The PDK used here is ASAP7 with modified .lib files: the timing, capacitance and power values were changed, while the .lef, .gds and wire RC files are unchanged. All results below are for the modified .lib, and differ from what the original PDK gives.

<file path="src/rtl/fifo_stream_reader.sv">
// fifo_stream_reader
//   Pulls words from the read side of a synchronous FIFO (registered empty
//   flag, one-cycle read latency) and presents them as a valid/ready stream
//   through a two-entry skid buffer.  Reads are issued only when the buffer
//   is guaranteed to have room for the returning word, so no captured word
//   is ever dropped and a full-rate stream is sustained with m_ready held high.
//
// Ports
//   clk            in   clock, all state updates on posedge
//   rst_n          in   asynchronous active-low reset
//   fifo_cs        out  FIFO chip select (same as fifo_rd_en)
//   fifo_rd_en     out  FIFO read request (combinational)
//   fifo_data_out  in   FIFO read data, valid the cycle after a read edge
//   fifo_empty     in   FIFO empty flag
//   flush          in   synchronous discard of buffered and in-flight words
//   m_valid        out  stream word available
//   m_ready        in   downstream accepts the word when m_valid=1
//   m_data         out  stream data (head of skid buffer)
//   rd_count       out  count of words delivered on the stream (wraps)
module fifo_stream_reader #(
  parameter int DATA_WIDTH = 32
) (
  input  logic                  clk,
  input  logic                  rst_n,
  output logic                  fifo_cs,
  output logic                  fifo_rd_en,
  input  logic [DATA_WIDTH-1:0] fifo_data_out,
  input  logic                  fifo_empty,
  input  logic                  flush,
  output logic                  m_valid,
  input  logic                  m_ready,
  output logic [DATA_WIDTH-1:0] m_data,
  output logic [15:0]           rd_count
);

  localparam int SKID_DEPTH = 2;

  logic [1:0]            r_occ;
  logic                  r_inflight;
  logic [DATA_WIDTH-1:0] r_buf [SKID_DEPTH];
  logic [15:0]           r_rd_count;

  logic       w_valid;
  logic       w_pop;
  logic [2:0] w_level;
  logic       w_rd_en;
  logic       w_wr_slot;

  always_comb begin
    w_valid = (r_occ != 2'd0);
    w_pop   = w_valid && m_ready;
    // Words that will occupy the buffer once this edge's pop retires and the
    // in-flight word lands; a new read is safe only if that leaves a slot.
    w_level = {1'b0, r_occ} + {2'b0, r_inflight} - {2'b0, w_pop};
    w_rd_en = rst_n && !fifo_empty && !flush && (w_level < 3'(SKID_DEPTH));
    // Captured word goes to the first free slot after this edge's pop shifts.
    w_wr_slot = (r_occ == 2'd2) || ((r_occ == 2'd1) && !w_pop);
  end

  always_ff @(posedge clk or negedge rst_n) begin
    if (!rst_n) begin
      r_occ      <= '0;
      r_inflight <= 1'b0;
      r_rd_count <= '0;
      for (int unsigned i = 0; i < SKID_DEPTH; i++) begin
        r_buf[i] <= '0;
      end
    end else if (flush) begin
      r_occ      <= '0;
      r_inflight <= 1'b0;
    end else begin
      r_inflight <= w_rd_en;
      r_occ      <= r_occ - {1'b0, w_pop} + {1'b0, r_inflight};
      if (w_pop) begin
        r_buf[0]   <= r_buf[1];
        r_rd_count <= r_rd_count + 16'd1;
      end
      // Capture after the shift so a simultaneous pop keeps FIFO order.
      if (r_inflight) begin
        if (w_wr_slot) begin
          r_buf[1] <= fifo_data_out;
        end else begin
          r_buf[0] <= fifo_data_out;
        end
      end
    end
  end

  assign fifo_rd_en = w_rd_en;
  assign fifo_cs    = w_rd_en;
  assign m_valid    = w_valid;
  assign m_data     = r_buf[0];
  assign rd_count   = r_rd_count;

endmodule

</file>
<file path="config.mk">
export PLATFORM = asap7
export DESIGN_NAME = fifo_stream_reader
export DESIGN_NICKNAME = d
export VERILOG_FILES = /design/src/rtl/fifo_stream_reader.sv
export SDC_FILE = /design/constraint.sdc
export NUM_CORES = 1
export LEC_CHECK = 0
export BUFFER_PORTS_ARGS = -buffer_cell BUFx3_ASAP7_75t_R
export CAP_MARGIN = 20
export CORE_ASPECT_RATIO = 0.8
export CORE_MARGIN = 1.2
export CORE_UTILIZATION = 42
export CORNER = TC
export DETAILED_ROUTE_END_ITERATION = 10
export PLACE_DENSITY_LB_ADDON = 0.12
export SLEW_MARGIN = 20
export SYNTH_ARGS = -nofsm -noshare
export SYNTH_HDL_FRONTEND = slang
export SYNTH_SLANG_ARGS = --single-unit
export TC_NLDM_LIB_FILES = /design/modified/asap7sc7p5t_AO_RVT_TT_nldm_211120.lib /design/modified/asap7sc7p5t_INVBUF_RVT_TT_nldm_220122.lib /design/modified/asap7sc7p5t_OA_RVT_TT_nldm_211120.lib /design/modified/asap7sc7p5t_SIMPLE_RVT_TT_nldm_211120.lib /design/modified/asap7sc7p5t_SEQ_RVT_TT_nldm_220123.lib
</file>
<file path="constraint.sdc">
# times in ps, capacitances in fF
create_clock -name clk -period 320 [get_ports clk]
set_input_delay 16 -clock clk [delete_from_list [all_inputs] [get_ports clk]]
set_output_delay 16 -clock clk [all_outputs]
set_load 1 [all_outputs]
</file>
<file path="asap7_excerpts/config.mk">
# Some lines of asap7/config.mk
# A value set with ?= is a default, which the design's own settings replace.
export DONT_USE_CELLS          = *x1p*_ASAP7* *xp*_ASAP7*
export DONT_USE_CELLS          += SDF* ICG*
export MIN_ROUTING_LAYER       ?= M2
export MIN_CLK_ROUTING_LAYER   ?= M4
export MAX_ROUTING_LAYER       ?= M7
</file>
<file path="asap7_excerpts/tech.lef">
# Some lines of asap7/lef/asap7_tech_1x_201209.lef
LAYER M1
  TYPE ROUTING ;
  DIRECTION VERTICAL ;
  PITCH 0.036 ;
  WIDTH 0.018 ;
END M1
LAYER M2
  TYPE ROUTING ;
  DIRECTION HORIZONTAL ;
  WIDTH 0.018 ;
  PITCH 0.045 0.036 ;
END M2
LAYER M3
  TYPE ROUTING ;
  DIRECTION VERTICAL ;
  PITCH 0.036 ;
  WIDTH 0.018 ;
END M3
LAYER M4
  TYPE ROUTING ;
  DIRECTION HORIZONTAL ;
  PITCH 0.048 ;
  WIDTH 0.024 ;
END M4
LAYER M5
  TYPE ROUTING ;
  DIRECTION VERTICAL ;
  PITCH 0.048 ;
  WIDTH 0.024 ;
END M5
LAYER M6
  TYPE ROUTING ;
  DIRECTION HORIZONTAL ;
  PITCH 0.064 ;
  WIDTH 0.032 ;
END M6
LAYER M7
  TYPE ROUTING ;
  DIRECTION VERTICAL ;
  PITCH 0.064 ;
  WIDTH 0.032 ;
  TYPE ROUTING ;
  DIRECTION VERTICAL ;
END M7
# Some lines of asap7/lef/asap7sc7p5t_28_R_1x_220121a.lef
SITE asap7sc7p5t
  CLASS CORE ;
  SIZE 0.054 BY 0.270 ;
END asap7sc7p5t
</file>
<file path="asap7_excerpts/setRC.tcl">
# Some lines of asap7/setRC.tcl
# kohm/um and fF/um, for estimates until the routed wires are extracted.
set_layer_rc -layer M2 -resistance 4.62311E-02 -capacitance 1.84542E-01
set_layer_rc -layer M3 -resistance 3.63251E-02 -capacitance 1.53955E-01
set_layer_rc -layer M4 -resistance 2.03083E-02 -capacitance 1.89434E-01
set_layer_rc -layer M5 -resistance 1.93005E-02 -capacitance 1.71593E-01
set_layer_rc -layer M6 -resistance 1.18619E-02 -capacitance 1.76146E-01
set_layer_rc -layer M7 -resistance 1.25311E-02 -capacitance 1.47030E-01
set_wire_rc -signal -resistance 3.23151E-02 -capacitance 1.73323E-01
set_wire_rc -clock -resistance 5.13971E-02 -capacitance 1.44549E-01
</file>
<file path="asap7_excerpts/modified/cells.lib">
/* modified .lib (not the original values) */
/* An excerpt, not the whole library; the values are the modified ones that the flow read. It holds,
   for a selection of cell families, the type with the most total area after synthesis (run 1). Some
   cells of the worst setup path after synthesis (run 1) are included. Delay tables are given for
   some arcs of that path, cut to the rows and columns near its slews and loads. Of an arc's
   conditions, only those that set its delay on the path are kept. Further tables are examples, with
   their first few index points only. All files have the units and conditions of the first. Other
   cells, attributes and tables are omitted. */
/* /design/modified/asap7sc7p5t_AO_RVT_TT_nldm_211120.lib (modified) */
library (asap7sc7p5t_AO_RVT_TT_nldm_211120) {
  delay_model : table_lookup;
  capacitive_load_unit (1,ff);
  leakage_power_unit : "1pW";
  time_unit : "1ps";
  voltage_unit : "1V";
  nom_voltage : 0.7;
  lu_table_template (delay_template_7x7_x1) {
    variable_1 : input_net_transition;
    variable_2 : total_output_net_capacitance;
  }
  power_lut_template (power_template_7x7_x1) {
    variable_1 : input_transition_time;
    variable_2 : total_output_net_capacitance;
  }
  cell (AO221x1_ASAP7_75t_R) {
    area : 0.1458;
    leakage_power () {
      value : 74.2848;
    }
    pin (Y) {
      direction : output;
      function : "(A1 * A2) + (B1 * B2) + (C)";
      max_capacitance : 46.08;
      timing () {
        related_pin : "A1";
        timing_sense : positive_unate;
        timing_type : combinational;
        cell_rise (delay_template_7x7_x1) {
          index_1 ("5, 10, 20");
          index_2 ("0.72, 1.44");
          values ( \
            "25.8114, 29.6474", \
            "27.2638, 31.0964", \
            "30.553, 34.3945" \
          );
        }
      }
      internal_power () {
        related_pin : "C";
        when : "(!A1 * !A2 * !B1 * !B2)";
        rise_power (power_template_7x7_x1) {
          index_1 ("5, 10");
          index_2 ("0.72, 1.44, 2.88");
          values ( \
            "0.143585, 0.149359, 0.154779", \
            "0.140136, 0.145661, 0.151463" \
          );
        }
      }
    }
    pin (A1) {
      direction : input;
      capacitance : 0.542696;
    }
    pin (A2) {
      direction : input;
      capacitance : 0.503247;
    }
    pin (B1) {
      direction : input;
      capacitance : 0.595511;
    }
    pin (B2) {
      direction : input;
      capacitance : 0.557697;
    }
    pin (C) {
      direction : input;
      capacitance : 0.553907;
    }
  }
}
/* /design/modified/asap7sc7p5t_INVBUF_RVT_TT_nldm_220122.lib (modified) */
library (asap7sc7p5t_INVBUF_RVT_TT_nldm_211120) {
  lu_table_template (delay_template_7x7_x1) {
    variable_1 : input_net_transition;
    variable_2 : total_output_net_capacitance;
  }
  power_lut_template (power_template_7x7_x1) {
    variable_1 : input_transition_time;
    variable_2 : total_output_net_capacitance;
  }
  cell (BUFx2_ASAP7_75t_R) {
    area : 0.0729;
    leakage_power () {
      value : 54.5704;
    }
    pin (Y) {
      direction : output;
      function : "A";
      max_capacitance : 92.16;
    }
    pin (A) {
      direction : input;
      capacitance : 0.523593;
    }
  }
  cell (BUFx6f_ASAP7_75t_R) {
    area : 0.1458;
    pin (Y) {
      direction : output;
      function : "A";
      max_capacitance : 184.32;
      timing () {
        related_pin : "A";
        timing_sense : positive_unate;
        timing_type : combinational;
        cell_fall (delay_template_7x7_x1) {
          index_1 ("10, 20, 40");
          index_2 ("5.76, 11.52");
          values ( \
            "26.5151, 31.5258", \
            "31.2269, 36.2381", \
            "39.3711, 44.5563" \
          );
        }
      }
    }
    pin (A) {
      direction : input;
      capacitance : 1.17881;
    }
  }
  cell (INVx1_ASAP7_75t_R) {
    area : 0.04374;
    leakage_power () {
      value : 35.2996;
    }
    pin (Y) {
      direction : output;
      function : "!A";
      max_capacitance : 46.08;
      timing () {
        related_pin : "A";
        timing_sense : negative_unate;
        timing_type : combinational;
        cell_rise (delay_template_7x7_x1) {
          index_1 ("5, 10, 20");
          index_2 ("0.72, 1.44, 2.88");
          values ( \
            "5.94015, 8.46348, 13.3949", \
            "7.48145, 9.98967, 14.8891", \
            "9.97015, 13.131, 18.2016" \
          );
        }
      }
      internal_power () {
        related_pin : "A";
        rise_power (power_template_7x7_x1) {
          index_1 ("5, 10, 20");
          index_2 ("0.72, 1.44, 2.88");
          values ( \
            "0.173854, 0.178403, 0.181476", \
            "0.166219, 0.17051, 0.171825", \
            "0.163542, 0.166255, 0.171647" \
          );
        }
      }
    }
    pin (A) {
      direction : input;
      capacitance : 0.731515;
    }
  }
}
/* /design/modified/asap7sc7p5t_OA_RVT_TT_nldm_211120.lib (modified) */
library (asap7sc7p5t_OA_RVT_TT_nldm_211120) {
  lu_table_template (delay_template_7x7_x1) {
    variable_1 : input_net_transition;
    variable_2 : total_output_net_capacitance;
  }
  cell (OA21x2_ASAP7_75t_R) {
    area : 0.10206;
    leakage_power () {
      value : 142.258;
    }
    pin (Y) {
      direction : output;
      function : "(A1 * B) + (A2 * B)";
      max_capacitance : 92.16;
      timing () {
        related_pin : "A1";
        timing_sense : positive_unate;
        timing_type : combinational;
        cell_rise (delay_template_7x7_x1) {
          index_1 ("5, 10, 20");
          index_2 ("1.44, 2.88, 5.76");
          values ( \
            "31.973, 37.5633, 47.2661", \
            "34.2784, 39.8649, 49.5556", \
            "39.2963, 44.7979, 54.5057" \
          );
        }
      }
    }
    pin (A1) {
      direction : input;
      capacitance : 0.75437;
    }
    pin (A2) {
      direction : input;
      capacitance : 0.795452;
    }
    pin (B) {
      direction : input;
      capacitance : 0.778809;
    }
  }
}
/* /design/modified/asap7sc7p5t_SIMPLE_RVT_TT_nldm_211120.lib (modified) */
library (asap7sc7p5t_SIMPLE_RVT_TT_nldm_211120) {
  lu_table_template (delay_template_7x7_x1) {
    variable_1 : input_net_transition;
    variable_2 : total_output_net_capacitance;
  }
  cell (AND2x2_ASAP7_75t_R) {
    area : 0.08748;
    leakage_power () {
      value : 95.863;
    }
    pin (Y) {
      direction : output;
      function : "(A * B)";
      max_capacitance : 92.16;
    }
    pin (A) {
      direction : input;
      capacitance : 0.521992;
    }
    pin (B) {
      direction : input;
      capacitance : 0.568428;
    }
  }
  cell (AND2x4_ASAP7_75t_R) {
    area : 0.1458;
    pin (Y) {
      direction : output;
      function : "(A * B)";
      max_capacitance : 184.32;
      timing () {
        related_pin : "A";
        timing_sense : positive_unate;
        timing_type : combinational;
        cell_fall (delay_template_7x7_x1) {
          index_1 ("20, 40, 80");
          index_2 ("2.88, 5.76");
          values ( \
            "21.532, 24.2338", \
            "27.3577, 30.0575", \
            "35.636, 38.6234" \
          );
        }
      }
    }
    pin (A) {
      direction : input;
      capacitance : 1.10465;
    }
    pin (B) {
      direction : input;
      capacitance : 1.06533;
    }
  }
  cell (NAND2x1_ASAP7_75t_R) {
    area : 0.08748;
    leakage_power () {
      value : 36.4942;
    }
    pin (Y) {
      direction : output;
      function : "(!A) + (!B)";
      max_capacitance : 46.08;
      timing () {
        related_pin : "A";
        timing_sense : negative_unate;
        timing_type : combinational;
        cell_rise (delay_template_7x7_x1) {
          index_1 ("5, 10");
          index_2 ("0.72, 1.44, 2.88");
          values ( \
            "8.82053, 11.3401, 16.2544", \
            "10.2786, 12.8809, 17.7788" \
          );
        }
      }
    }
    pin (A) {
      direction : input;
      capacitance : 0.901067;
    }
    pin (B) {
      direction : input;
      capacitance : 0.901201;
    }
  }
  cell (NOR2x1_ASAP7_75t_R) {
    area : 0.08748;
    leakage_power () {
      value : 39.3901;
    }
    pin (Y) {
      direction : output;
      function : "(!A * !B)";
      max_capacitance : 46.08;
      timing () {
        related_pin : "A";
        timing_sense : negative_unate;
        timing_type : combinational;
        cell_rise (delay_template_7x7_x1) {
          index_1 ("5, 10");
          index_2 ("0.72, 1.44, 2.88");
          values ( \
            "13.9592, 18.179, 26.4922", \
            "16.2207, 20.4739, 28.8302" \
          );
        }
      }
    }
    pin (A) {
      direction : input;
      capacitance : 0.921251;
    }
    pin (B) {
      direction : input;
      capacitance : 0.935806;
    }
  }
  cell (OR3x1_ASAP7_75t_R) {
    area : 0.08748;
    leakage_power () {
      value : 46.4297;
    }
    pin (Y) {
      direction : output;
      function : "(A) + (B) + (C)";
      max_capacitance : 46.08;
    }
    pin (A) {
      direction : input;
      capacitance : 0.733471;
    }
    pin (B) {
      direction : input;
      capacitance : 0.685797;
    }
    pin (C) {
      direction : input;
      capacitance : 0.686152;
    }
  }
  cell (OR4x1_ASAP7_75t_R) {
    area : 0.10206;
    pin (Y) {
      direction : output;
      function : "(A) + (B) + (C) + (D)";
      max_capacitance : 46.08;
      timing () {
        related_pin : "C";
        timing_sense : positive_unate;
        timing_type : combinational;
        cell_fall (delay_template_7x7_x1) {
          index_1 ("10, 20");
          index_2 ("2.88, 5.76");
          values ( \
            "44.3606, 54.6229", \
            "46.2382, 56.5102" \
          );
        }
      }
    }
    pin (A) {
      direction : input;
      capacitance : 0.739257;
    }
    pin (B) {
      direction : input;
      capacitance : 0.6843;
    }
    pin (C) {
      direction : input;
      capacitance : 0.679243;
    }
    pin (D) {
      direction : input;
      capacitance : 0.703368;
    }
  }
  cell (TIEHIx1_ASAP7_75t_R) {
    area : 0.04374;
    leakage_power () {
      value : 0.482258;
    }
    pin (H) {
      direction : output;
      function : "1";
    }
  }
  cell (XNOR2x1_ASAP7_75t_R) {
    area : 0.17496;
    pin (Y) {
      direction : output;
      function : "(A * B) + (!A * !B)";
      max_capacitance : 46.08;
      timing () {
        related_pin : "B";
        timing_sense : negative_unate;
        timing_type : combinational;
        when : "!A";
        cell_rise (delay_template_7x7_x1) {
          index_1 ("20, 40, 80");
          index_2 ("0.72, 1.44, 2.88");
          values ( \
            "12.5759, 15.3888, 20.5138", \
            "15.791, 19.132, 25.0448", \
            "20.3817, 24.5659, 31.8784" \
          );
        }
      }
    }
    pin (A) {
      direction : input;
      capacitance : 1.59554;
    }
    pin (B) {
      direction : input;
      capacitance : 1.59217;
    }
  }
  cell (XNOR2x2_ASAP7_75t_R) {
    area : 0.16038;
    leakage_power () {
      value : 132.461;
    }
    pin (Y) {
      direction : output;
      function : "(A * B) + (!A * !B)";
      max_capacitance : 92.16;
    }
    pin (A) {
      direction : input;
      capacitance : 1.02129;
    }
    pin (B) {
      direction : input;
      capacitance : 0.987365;
    }
  }
}
/* /design/modified/asap7sc7p5t_SEQ_RVT_TT_nldm_220123.lib (modified) */
library (asap7sc7p5t_SEQ_RVT_TT_nldm_220123) {
  lu_table_template (delay_template_7x7) {
    variable_1 : input_net_transition;
    variable_2 : total_output_net_capacitance;
  }
  power_lut_template (passive_power_template_7x1) {
    variable_1 : input_transition_time;
  }
  cell (DFFASRHQNx1_ASAP7_75t_R) {
    area : 0.37908;
    leakage_power () {
      value : 158.705;
    }
    pin (QN) {
      direction : output;
      function : "IQN";
      max_capacitance : 46.08;
      timing () {
        related_pin : "CLK";
        timing_sense : non_unate;
        timing_type : rising_edge;
        cell_fall (delay_template_7x7) {
          index_1 ("5, 10, 20");
          index_2 ("2.88, 5.76, 11.52");
          values ( \
            "92.0861, 110.484, 140.096", \
            "94.4552, 112.853, 142.472", \
            "99.0595, 117.461, 147.082" \
          );
        }
      }
    }
    pin (CLK) {
      direction : input;
      capacitance : 0.606398;
      internal_power () {
        when : "(!D * !RESETN * !SETN * !QN)";
        rise_power (passive_power_template_7x1) {
          index_1 ("5, 10, 20");
          values ( \
            "0.269684, 0.266749, 0.26182" \
          );
        }
      }
    }
    pin (D) {
      direction : input;
      capacitance : 0.735799;
    }
    pin (RESETN) {
      direction : input;
      capacitance : 0.969125;
    }
    pin (SETN) {
      direction : input;
      capacitance : 1.41408;
    }
    ff (IQN,IQNN) {
      clear : "!SETN";
      clocked_on : "CLK";
      next_state : "!D";
      preset : "!RESETN";
    }
  }
}
</file>
# results with the modified .lib
Yosys cells after proc, flatten, opt, wreduce, memory -nomap -nowiden

Cells that the tools add are included.

Add/subtract/negate cells: 5
Mux-type cells: 6
Order comparisons: 1
Eq/ne operators: 2
Reduce and logical (&&, ||, !) cells: 12
Bitwise gates (word level): 1

Operators with widths:

| operator                                             | count |
|---|---|
| two-way mux 32 bit                                   | 3 |
| two-way mux 64 bit                                   | 1 |
| adder 16 x 1 -> 16 bit (second input constant)       | 1 |
| logical AND 1 bit                                    | 5 |
| adder 2 x 1 -> 3 bit                                 | 1 |
| logical NOT 1 bit                                    | 3 |
| < comparator 3 x 2 -> 1 bit (second input constant)  | 1 |
| AND reduction 3 bit                                  | 1 |
| subtractor 3 x 1 -> 3 bit                            | 1 |
| adder 2 x 1 -> 2 bit                                 | 1 |
| equality test 2 x 1 -> 1 bit (second input constant) | 1 |
| equality test 2 bit (second input constant)          | 1 |
| two-way mux 2 bit                                    | 1 |
| AND reduction 2 bit                                  | 1 |
| nonzero test 2 bit                                   | 1 |
| subtractor 2 x 1 -> 2 bit                            | 1 |
| logical OR 1 bit                                     | 1 |
| two-way mux 1 bit                                    | 1 |
| NOT 1 bit                                            | 1 |

Input bits: 37
Flip-flop bits (word level): 83
Word-level logic and storage cells: 32

Logic depth before layout (Yosys ltp)

Gate-level depths: netlist (run 1).

Depth after elaboration: 7
Depth in mapped cells: 8
Mapped depth without buffers: 6

Worst setup path after synthesis (run 1)

OpenSTA, ideal clock, no wires.

Path kind: flip-flop to flip-flop
From: reg r_occ[1]
To: reg r_rd_count[15], in the netlist rd_count[15]
Slack: -41.9 ps
Library setup time: 32.9 ps
Arrival time: 329.0 ps
Data required time: 287.1 ps
Cell stages (with the launch flop): 7
Cell sequence: DFFASRHQNx1 AND2x4 OR4x1 OR5x1 BUFx6f OR5x1 XNOR2x1

Word-level cells in the longest chain between the ends: 3

Ends and longest elaborated chain:

| item                                 | line | source |
|---|---|---|
| start: declaration                   | 38   | `logic [1:0] r_occ;` |
| start signal: assignment             | 73   | `r_occ <= r_occ - {1'b0, w_pop} + {1'b0, r_inflight};` |
| nonzero test 2 bit                   | 50   | `w_valid = (r_occ != 2'd0);` |
| logical AND 1 bit                    | 51   | `w_pop = w_valid && m_ready;` |
| AND reduction 2 bit (no source line) | n/a  |  |
| end signal: assignment               | 76   | `r_rd_count <= r_rd_count + 16'd1;` |
| end: declaration                     | 41   | `logic [15:0] r_rd_count;` |

Every way passes these cells.
A chain may end at the register's enable or synchronous reset.

Worst setup path after layout (run 1)

From: reg r_occ[0]
To: reg r_buf (netlist bit m_data[4])

Word-level cells in the longest chain between the ends: 7
Elaborated cells on any way between the ends: 10

Ends and longest elaborated chain:

| item                 | line | source |
|---|---|---|
| nonzero test 2 bit   | 50   |  |
| logical AND 1 bit    | 51   |  |
| logical NOT 1 bit    | 57   | `w_wr_slot = (r_occ == 2'd2) \|\| ((r_occ == 2'd1) && !w_pop);` |
| logical AND 1 bit    | 57   |  |
| logical OR 1 bit     | 57   |  |
| two-way mux 32 bit   | 80   | `if (w_wr_slot) begin` |
| two-way mux 64 bit * | 79   | `if (r_inflight) begin` |
| end: declaration     | 40   | `logic [DATA_WIDTH-1:0] r_buf [SKID_DEPTH];` |

Every way passes the cells marked *; elsewhere a longest branch is shown, timed or not.

Cells and area after synthesis (run 1), for the excerpt's cell types

Instances and area:

| cell type        | count | area (um^2) |
|---|---|---|
| DFFASRHQNx1      | 83    | 31.464 |
| AO221x1          | 32    | 4.666 |
| INVx1            | 88    | 3.849 |
| OA21x2           | 36    | 3.674 |
| BUFx2            | 46    | 3.353 |
| NOR2x1           | 33    | 2.887 |
| XNOR2x2          | 11    | 1.764 |
| OR3x1            | 7     | 0.612 |
| BUFx6f           | 4     | 0.583 |
| AND2x2           | 6     | 0.525 |
| XNOR2x1          | 3     | 0.525 |
| OR4x1            | 5     | 0.510 |
| NAND2x1          | 4     | 0.350 |
| AND2x4           | 1     | 0.146 |
| TIEHIx1          | 1     | 0.044 |
| other types (12) | 55    | 5.132 |
| total            | 415   | 60.084 |

Slew, load and delay along the worst setup path after synthesis (run 1)

OpenSTA, ideal clock, no wires.

Path kind: flip-flop to flip-flop
Clock arrival at the launching flip-flop: 0.0 ps

Arcs:

| cell type   | arc     | transitions | slew at the input (ps) | fanout | load capacitance (fF) | cell delay (ps) | output arrival (ps) |
|---|---|---|---|---|---|---|---|
| DFFASRHQNx1 | CLK->QN | rise->fall  | 0.0                    | 7      | 5.13                  | 104.1           | 104.1 |
| AND2x4      | A->Y    | fall->fall  | 71.9                   | 3      | 3.45                  | 34.5            | 138.7 |
| OR4x1       | C->Y    | fall->fall  | 11.3                   | 4      | 3.49                  | 46.8            | 185.4 |
| OR5x1       | E->Y    | fall->fall  | 30.4                   | 1      | 1.18                  | 49.3            | 234.7 |
| BUFx6f      | A->Y    | fall->fall  | 18.9                   | 9      | 7.20                  | 32.0            | 266.6 |
| OR5x1       | E->Y    | fall->fall  | 17.3                   | 1      | 1.59                  | 49.5            | 316.1 |
| XNOR2x1     | B->Y    | fall->rise  | 21.3                   | 1      | 0.74                  | 12.8            | 329.0 |

Arrival time: 329.0 ps
Data required time: 287.1 ps
Slack: -41.9 ps

# results with the modified .lib
==> flow_summary_export.csv, run 1 <==
group,metric,value,unit
clock_network,htreeDepth,3,
status,status,"finished with violations",
floorplanning,io_pins,88,
sta,clock_skew,5.30,ps
critical_path,arrival,440,ps
route,drt_iter0_drc,112,
critical_path,critPathLaunch,"r_occ[0]",
power_and_ir_drop,switchingPower,267,uW
sta,grt_setup_unrepaired,"yes",
clock_network,numCtsBuffers,9,
power_and_ir_drop,leakagePower,0.0358,uW
route,antenna_left,0,
synthesis,synthXorXnorAreaFrac,3.81,%
power_and_ir_drop,vdd_drop_max,3.27,mV
synthesis,yosysTopAreaCell,"DFFASRHQNx1",
critical_path,crit_type,"flop to flop",
sta,fin_crit_sh,117,%
synthesis,synthSimpleGateAreaFrac,9.51,%
placed_design,dp_slack,-53.1,ps
critical_path,cp-start-kind,"flop",
synthesis,synth_cells,415,
floorplanning,core,140,sq um
critical_path,cp_data_required_time,387,ps
layout,multi_input_comb_area,22.0,sq um
global_routing,first_global_vias,4394,
layout,diodes,0,
clock_network,clk_pin_slew,35,ps
clock_network,cts_tree,"done",
sta,worstMarginPinSlew,176,ps
power_and_ir_drop,seq_power_share,41.7,%
synthesis,synth_warnings,1,
route,m3_wirelength,597,um
synthesis,netlist_area,60.1,sq um
floorplanning,start_util,43.0,%
synthesis,synth-seq-cells,83,
route,wl,1.29,mm
sta,fin_crit,373,ps
global_routing,grtUsageTotal,8.02,%
layout,final_nets,725,
route,m2_length,500,um
global_routing,grt.overflow.total,0,
power_and_ir_drop,pwr-share-comb,35.7,%
synthesis,synth_cell_types,27,
sta,final-setup-viol-count,80,
floorplanning,die-area,207,sq um
layout,drive_above_1_share,49.4,%
synthesis,synthTopCellsByArea,"DFFASRHQNx1 52%, AO221x1 7.8%, INVx1 6.4%",
sta,maxSlewHeadroom,45.0,%
synthesis,synth_compound_area_share,20.2,%
synthesis,synth.top_cell.area_share,52.4,%
placed_design,dp_hpwl,831,um
placed_design,io_buffer_count,87,
flow_run,cap_violations,0,
floorplanning,die_y,13.1,um
route,avgViaCountPerCell,5.99,
critical_path,crit_fanout,13,
sta,fmax,2.68,GHz
route,first_pass_iters,5,
critical_path,reg2reg_from,"r_occ[0]",
worst_hold_path,hold_class,"primary input to async pin",
power_and_ir_drop,clock_power_share,22.6,%
critical_path,end_kind,"flop",
status,violations,"setup timing",
power_and_ir_drop,p_int,633,uW
route,vias,4602,
power_and_ir_drop,power.total,900,uW
synthesis,async_flop_share,100,%
layout,regArea,31.5,sq um
route,route.detailed.drc,0,
floorplanning,die_x,15.8,um
synthesis,ys_seq_area_share,52.4,%
route,wire_per_inst,1.68,um
clock_network,clk_latency,89,ps
sta,drv_slew,0,
synthesis,synth-main-ff-cell,"DFFASRHQNx1",
route,dr_wl_m4,143,um
synthesis,syn_avg_cell_area,0.145,sq um
floorplanning,rows,39,
layout,syn2layout_area_growth,42.5,%
power_and_ir_drop,power.density,10500,nW/um^2
sta,hold_viol,0,
synthesis,synth_comb_area_leader,"compound AO/OA/AOI/OAI gates",
layout,n_fill_cell,765,
sta,final.setup.worst_slack,-53.1,ps
global_routing,grt_pass1_wl,2.09,mm
clock_network,cts-root-buf,"BUFx4",
power_and_ir_drop,p_sw_share,29.6,%
synthesis,synth_fa_ha_area_share,0,%
clock_network,cts_buffer_depth,2,
global_routing,grt_max_degree,48,
placed_design,place_congestion,0.541,
clock_network,cts_sinks,83,
sta,fin_tns_setup,-3157,ps
-- layout make-up --
cell class	instances	area share (%)
Multi-Input combinational cell	187	25.7
Inverter	89	4.60
Tie cell	83	4.24
Clock buffer	13	1.62
Sequential cell	83	36.7
Timing Repair Buffer	235	24.4
Tap cell	78	2.66
-- power groups by stage --
stage	Sequential [uW]	Combinational [uW]	Clock (uW)
final	376	322	203
after global routing	378	338	216
after CTS	376	324	206
after detailed placement	385	297	0
after global placement	385	295	0
after floorplan	387	210	0
-- critical path, stage by stage, from the launching register on --
cell         delay (ps)
DFFASRHQNx1         111
BUFx3                46
AND2x4               22
INVx4                 7
OA22x2               36
AO21x2               30
BUFx6f               33
AO221x1              27
OA21x2               35
-- registers in the layout (all words and copies together), names as in the netlist --
signal and flops:
m_data 32, r_buf 32, r_inflight 1, r_occ 2, rd_count 16
-- final timing paths --
path,end,cells after the start,slack [ps]
setup / recovery,m_data[4],8,-53
hold / removal,r_buf[30],3,4
setup reg to reg,m_data[4],8,-53
hold reg to reg,rd_count[15],2,80
max in group asynchronous,rd_count[7],4,257
min in group clk,r_buf[19],6,7
-- per-layer routing --
| metal | vias up | share of wire, % | track usage, % |
|---|---|---|---|
| M1 | 1763 | - | - |
| M2 | 2524 | 39 | 18.7 |
| M3 | 257 | 46 | 15.2 |
| M4 | 58 | 11 | 3.19 |
| M5 | 0 | 3.9 | 2.47 |
| M6 | 0 | 0 | 0 |
| M7 | - | 0 | 0 |
-- cell usage after synthesis (2+ instances only) --
master,n
AND2x2,6
AO21x1,35
AO221x1,32
BUFx2,46
BUFx3,4
BUFx4f,2
BUFx6f,4
DFFASRHQNx1,83
INVx1,88
NAND2x1,4
NOR2x1,33
OA21x2,36
OAI21x1,3
OR2x2,3
OR3x1,7
OR4x1,5
OR5x1,2
XNOR2x1,3
XNOR2x2,11
-- stage by stage --
| stage | utilization, % | hold WS [ps] | instances | cell area [sq um] |
|---|---|---|---|---|
| floorplan | - | -13.0 | 497 | 66.2 |
| global placement | 53.0 | 43.8 | 634 | 74.1 |
| detailed placement | 53.0 | 43.7 | 634 | 74.1 |
| CTS | 60.8 | 1.01 | 764 | 85.1 |
| global route | 61.2 | 0.0870 | 768 | 85.6 |
| finish | 61.2 | 4.12 | 768 | 85.6 |
-- cell usage in the layout, fill, tap and decap left out, drive strengths merged, types with 4 or more instances in the layout --
master	synthesis	layout
AND2	7	7
AO21	35	35
AO221	32	32
BUF	56	248
DFFASRHQN	83	83
INV	89	89
NAND2	4	4
NOR2	33	33
OA21	36	36
OR3	7	7
OR4	5	5
TIEHI	1	83
XNOR2	14	14
-- repair_timing --
item | CTS | global route
hold endpoints to repair | 154 | 1
setup endpoints to repair | 76 | 80
gates cloned | 4 | 0
resized for setup | 7 | 6
hold buffers | 104 | 1
pin swaps | 9 | 6
setup buffers | 9 | 4
-- cells by family after synthesis --
kind of cell	count (synthesis)
and+or+nand+nor	63
other	1
DFF	83
AOI/OAI and AO/OA	109
buffers and inverters	145
xor gates and xnor gates	14
Power figures use the tool's default switching activity.
==> run 2: changes to the inputs <==
Settings changed: CAP_MARGIN 20 to 5, RECOVER_POWER from default to 25.
# results with the modified .lib
==> run 2 against run 1 <==
Against the previous run: the run ends with slew limit, setup timing unresolved; utilization shrank 0.063 points; power about the same; clock-buffer cell count unchanged; sequential power hardly changed; final cell count is the same; first-iteration DRC count unchanged; register-to-register slack about the same; critical endpoint is now rd_count[15].
==> flow_summary_export.csv, run 2 (synthesized netlist as in run 1, its figures left out) <==
group,metric,value,unit
floorplanning,die_y,13.1,um
sta,fmax,2.69,GHz
critical_path,cpPeakStageDelay,111,ps
route,wl,1.29,mm
sta,final-setup-viol-count,80,
critical_path,cp_cell_sequence,"BUFx3 -> AND2x4 -> OR4x1 -> OR5x2 -> OR5x1 -> XNOR2x1",
floorplanning,die_x,15.8,um
clock_network,cts-root-buf,"BUFx4",
route,wire_per_inst,1.68,um
layout,utilization,61.2,%
route,avgViaCountPerCell,5.98,
critical_path,cpLargestDelayFamily,"simple AND/OR/NAND/NOR gates",
critical_path,worstRegToRegCells,6,
critical_path,cp_data_required_time,387,ps
clock_network,cts_tree,"done",
placed_design,io_buffer_count,87,
floorplanning,rows,39,
flow_run,cap_violations,0,
status,status,"finished with violations",
sta,grt_setup_unrepaired,"yes",
power_and_ir_drop,vdd_drop_max,3.27,mV
worst_hold_path,hp-start,"fifo_data_out[19]",
layout,regArea,31.5,sq um
floorplanning,start_util,43.0,%
clock_network,clk_pin_slew,35,ps
sta,fin_crit_sh,116,%
critical_path,arrival,439,ps
critical_path,critical_path_buf_inv_count,1,
layout,n_fill_cell,768,
route,first_pass_iters,5,
global_routing,grt_pass1_wl,2.09,mm
power_and_ir_drop,leakagePower,0.0357,uW
critical_path,r2r_end,"rd_count[15]",
global_routing,first_global_vias,4394,
worst_hold_path,hold_depth,6,
global_routing,grt_max_degree,48,
layout,drive_above_1_share,49.4,%
critical_path,reg2reg_slack,-52,ps
clock_network,htreeDepth,3,
layout,final_nets,725,
route,route.detailed.drc,0,
global_routing,grtUsageTotal,8.02,%
floorplanning,io_pins,88,
sta,drv_slew,48,
status,violations,"slew limit, setup timing",
clock_network,cts_sinks,83,
sta,clock_skew,5.30,ps
sta,hold_slack,6.79,ps
critical_path,crit_slowest_cell,"DFFASRHQNx1",
power_and_ir_drop,power.total,900,uW
layout,final_common_cell,"BUFx3",
critical_path,cp-start-kind,"flop",
placed_design,place_congestion,0.541,
worst_hold_path,hold_path_end,"r_buf[19]",
layout,layout_common_cells,"111 x BUFx3, 107 x BUFx2, 88 x INVx1",
critical_path,end_kind,"flop",
sta,final.setup.worst_slack,-52.4,ps
layout,multi_input_comb_area,22.0,sq um
critical_path,crit_type,"flop to flop",
route,antenna_left,0,
layout,fin_area,85.6,sq um
floorplanning,die-area,207,sq um
floorplanning,core,140,sq um
clock_network,numCtsBuffers,9,
sta,worstMarginPinSlew,360,ps
layout,diodes,0,
layout,syn2layout_area_growth,42.4,%
route,vias,4589,
worst_hold_path,hold_class,"primary input to flop",
clock_network,clk_latency,89,ps
critical_path,crit_fanout,5,
global_routing,grt.overflow.total,0,
sta,maxSlewHeadroom,-12.4,%
route,drt_iter0_drc,112,
sta,hold_viol,0,
critical_path,reg2reg_from,"r_occ[0]",
placed_design,dp_hpwl,831,um
sta,fin_crit,372,ps
power_and_ir_drop,power.density,10500,nW/um^2
placed_design,place_area,74.1,sq um
clock_network,cts_buffer_depth,2,
==> run 2: metal layers <==
| layer | track usage (%) | vias to the layer above | wire length [um] |
|---|---|---|---|
| M1 | - | 1763 | - |
| M2 | 18.7 | 2508 | 500 |
| M3 | 15.2 | 260 | 597 |
| M4 | 3.19 | 58 | 143 |
| M5 | 2.47 | 0 | 50 |
| M6 | 0 | 0 | 0 |
| M7 | 0 | - | 0 |
==> run 2: power by group <==
part           switching, uW  total, uW  internal, uW
registers               31.5        376           344
clock network            113        203          90.3
logic                    122        321           199
==> run 2: per-stage QoR <==
step | instances | TNS, ps | setup slack (ps)
2_1_floorplan | 497 | -944 | -33.1
3_3_place_gp | 634 | -2017 | -45.2
3_5_place_dp | 634 | -2487 | -53.1
4_1_cts | 764 | -3051 | -51.8
5_1_grt | 768 | -4043 | -64.5
6_report | 768 | -3152 | -52.4
==> run 2: area by class of cell <==
type,count,area share (%)
repair buffers,235,24.3
flip-flops and latches,83,36.8
clock buffers,13,1.62
well taps,78,2.66
inverters,89,4.60
multi-input cells,187,25.8
tie cells,83,4.24
==> run 2: worst max path at each step <==
stage | from | endpoint | slack, ps | cells after the start
after floorplan | r_occ[1] | rd_count[15] | -33 | 6
after global placement | r_occ[0] | r_buf[26] | -45 | 6
after detailed placement | r_occ[0] | r_buf[26] | -53 | 6
after CTS | r_occ[0] | m_data[4] | -52 | 8
after global routing | r_occ[0] | m_data[10] | -65 | 8
final | r_occ[0] | rd_count[15] | -52 | 6
==> run 2: repair_timing <==
| item | CTS | global route |
|---|---|---|
| endpoints found under the hold margin | 154 | 1 |
| hold buffers | 104 | 1 |
| resized for setup | 7 | 6 |
| endpoints found under the setup margin | 76 | 80 |
| setup buffers | 9 | 4 |
| gates cloned | 4 | 0 |
| pin swaps | 9 | 6 |
==> run 2: tightest hold or removal path: stages <==
cell and delay (ps):
BUFx2 20, BUFx3 22, BUFx2 26, INVx1 8, NAND2x1 7, OA21x2 24
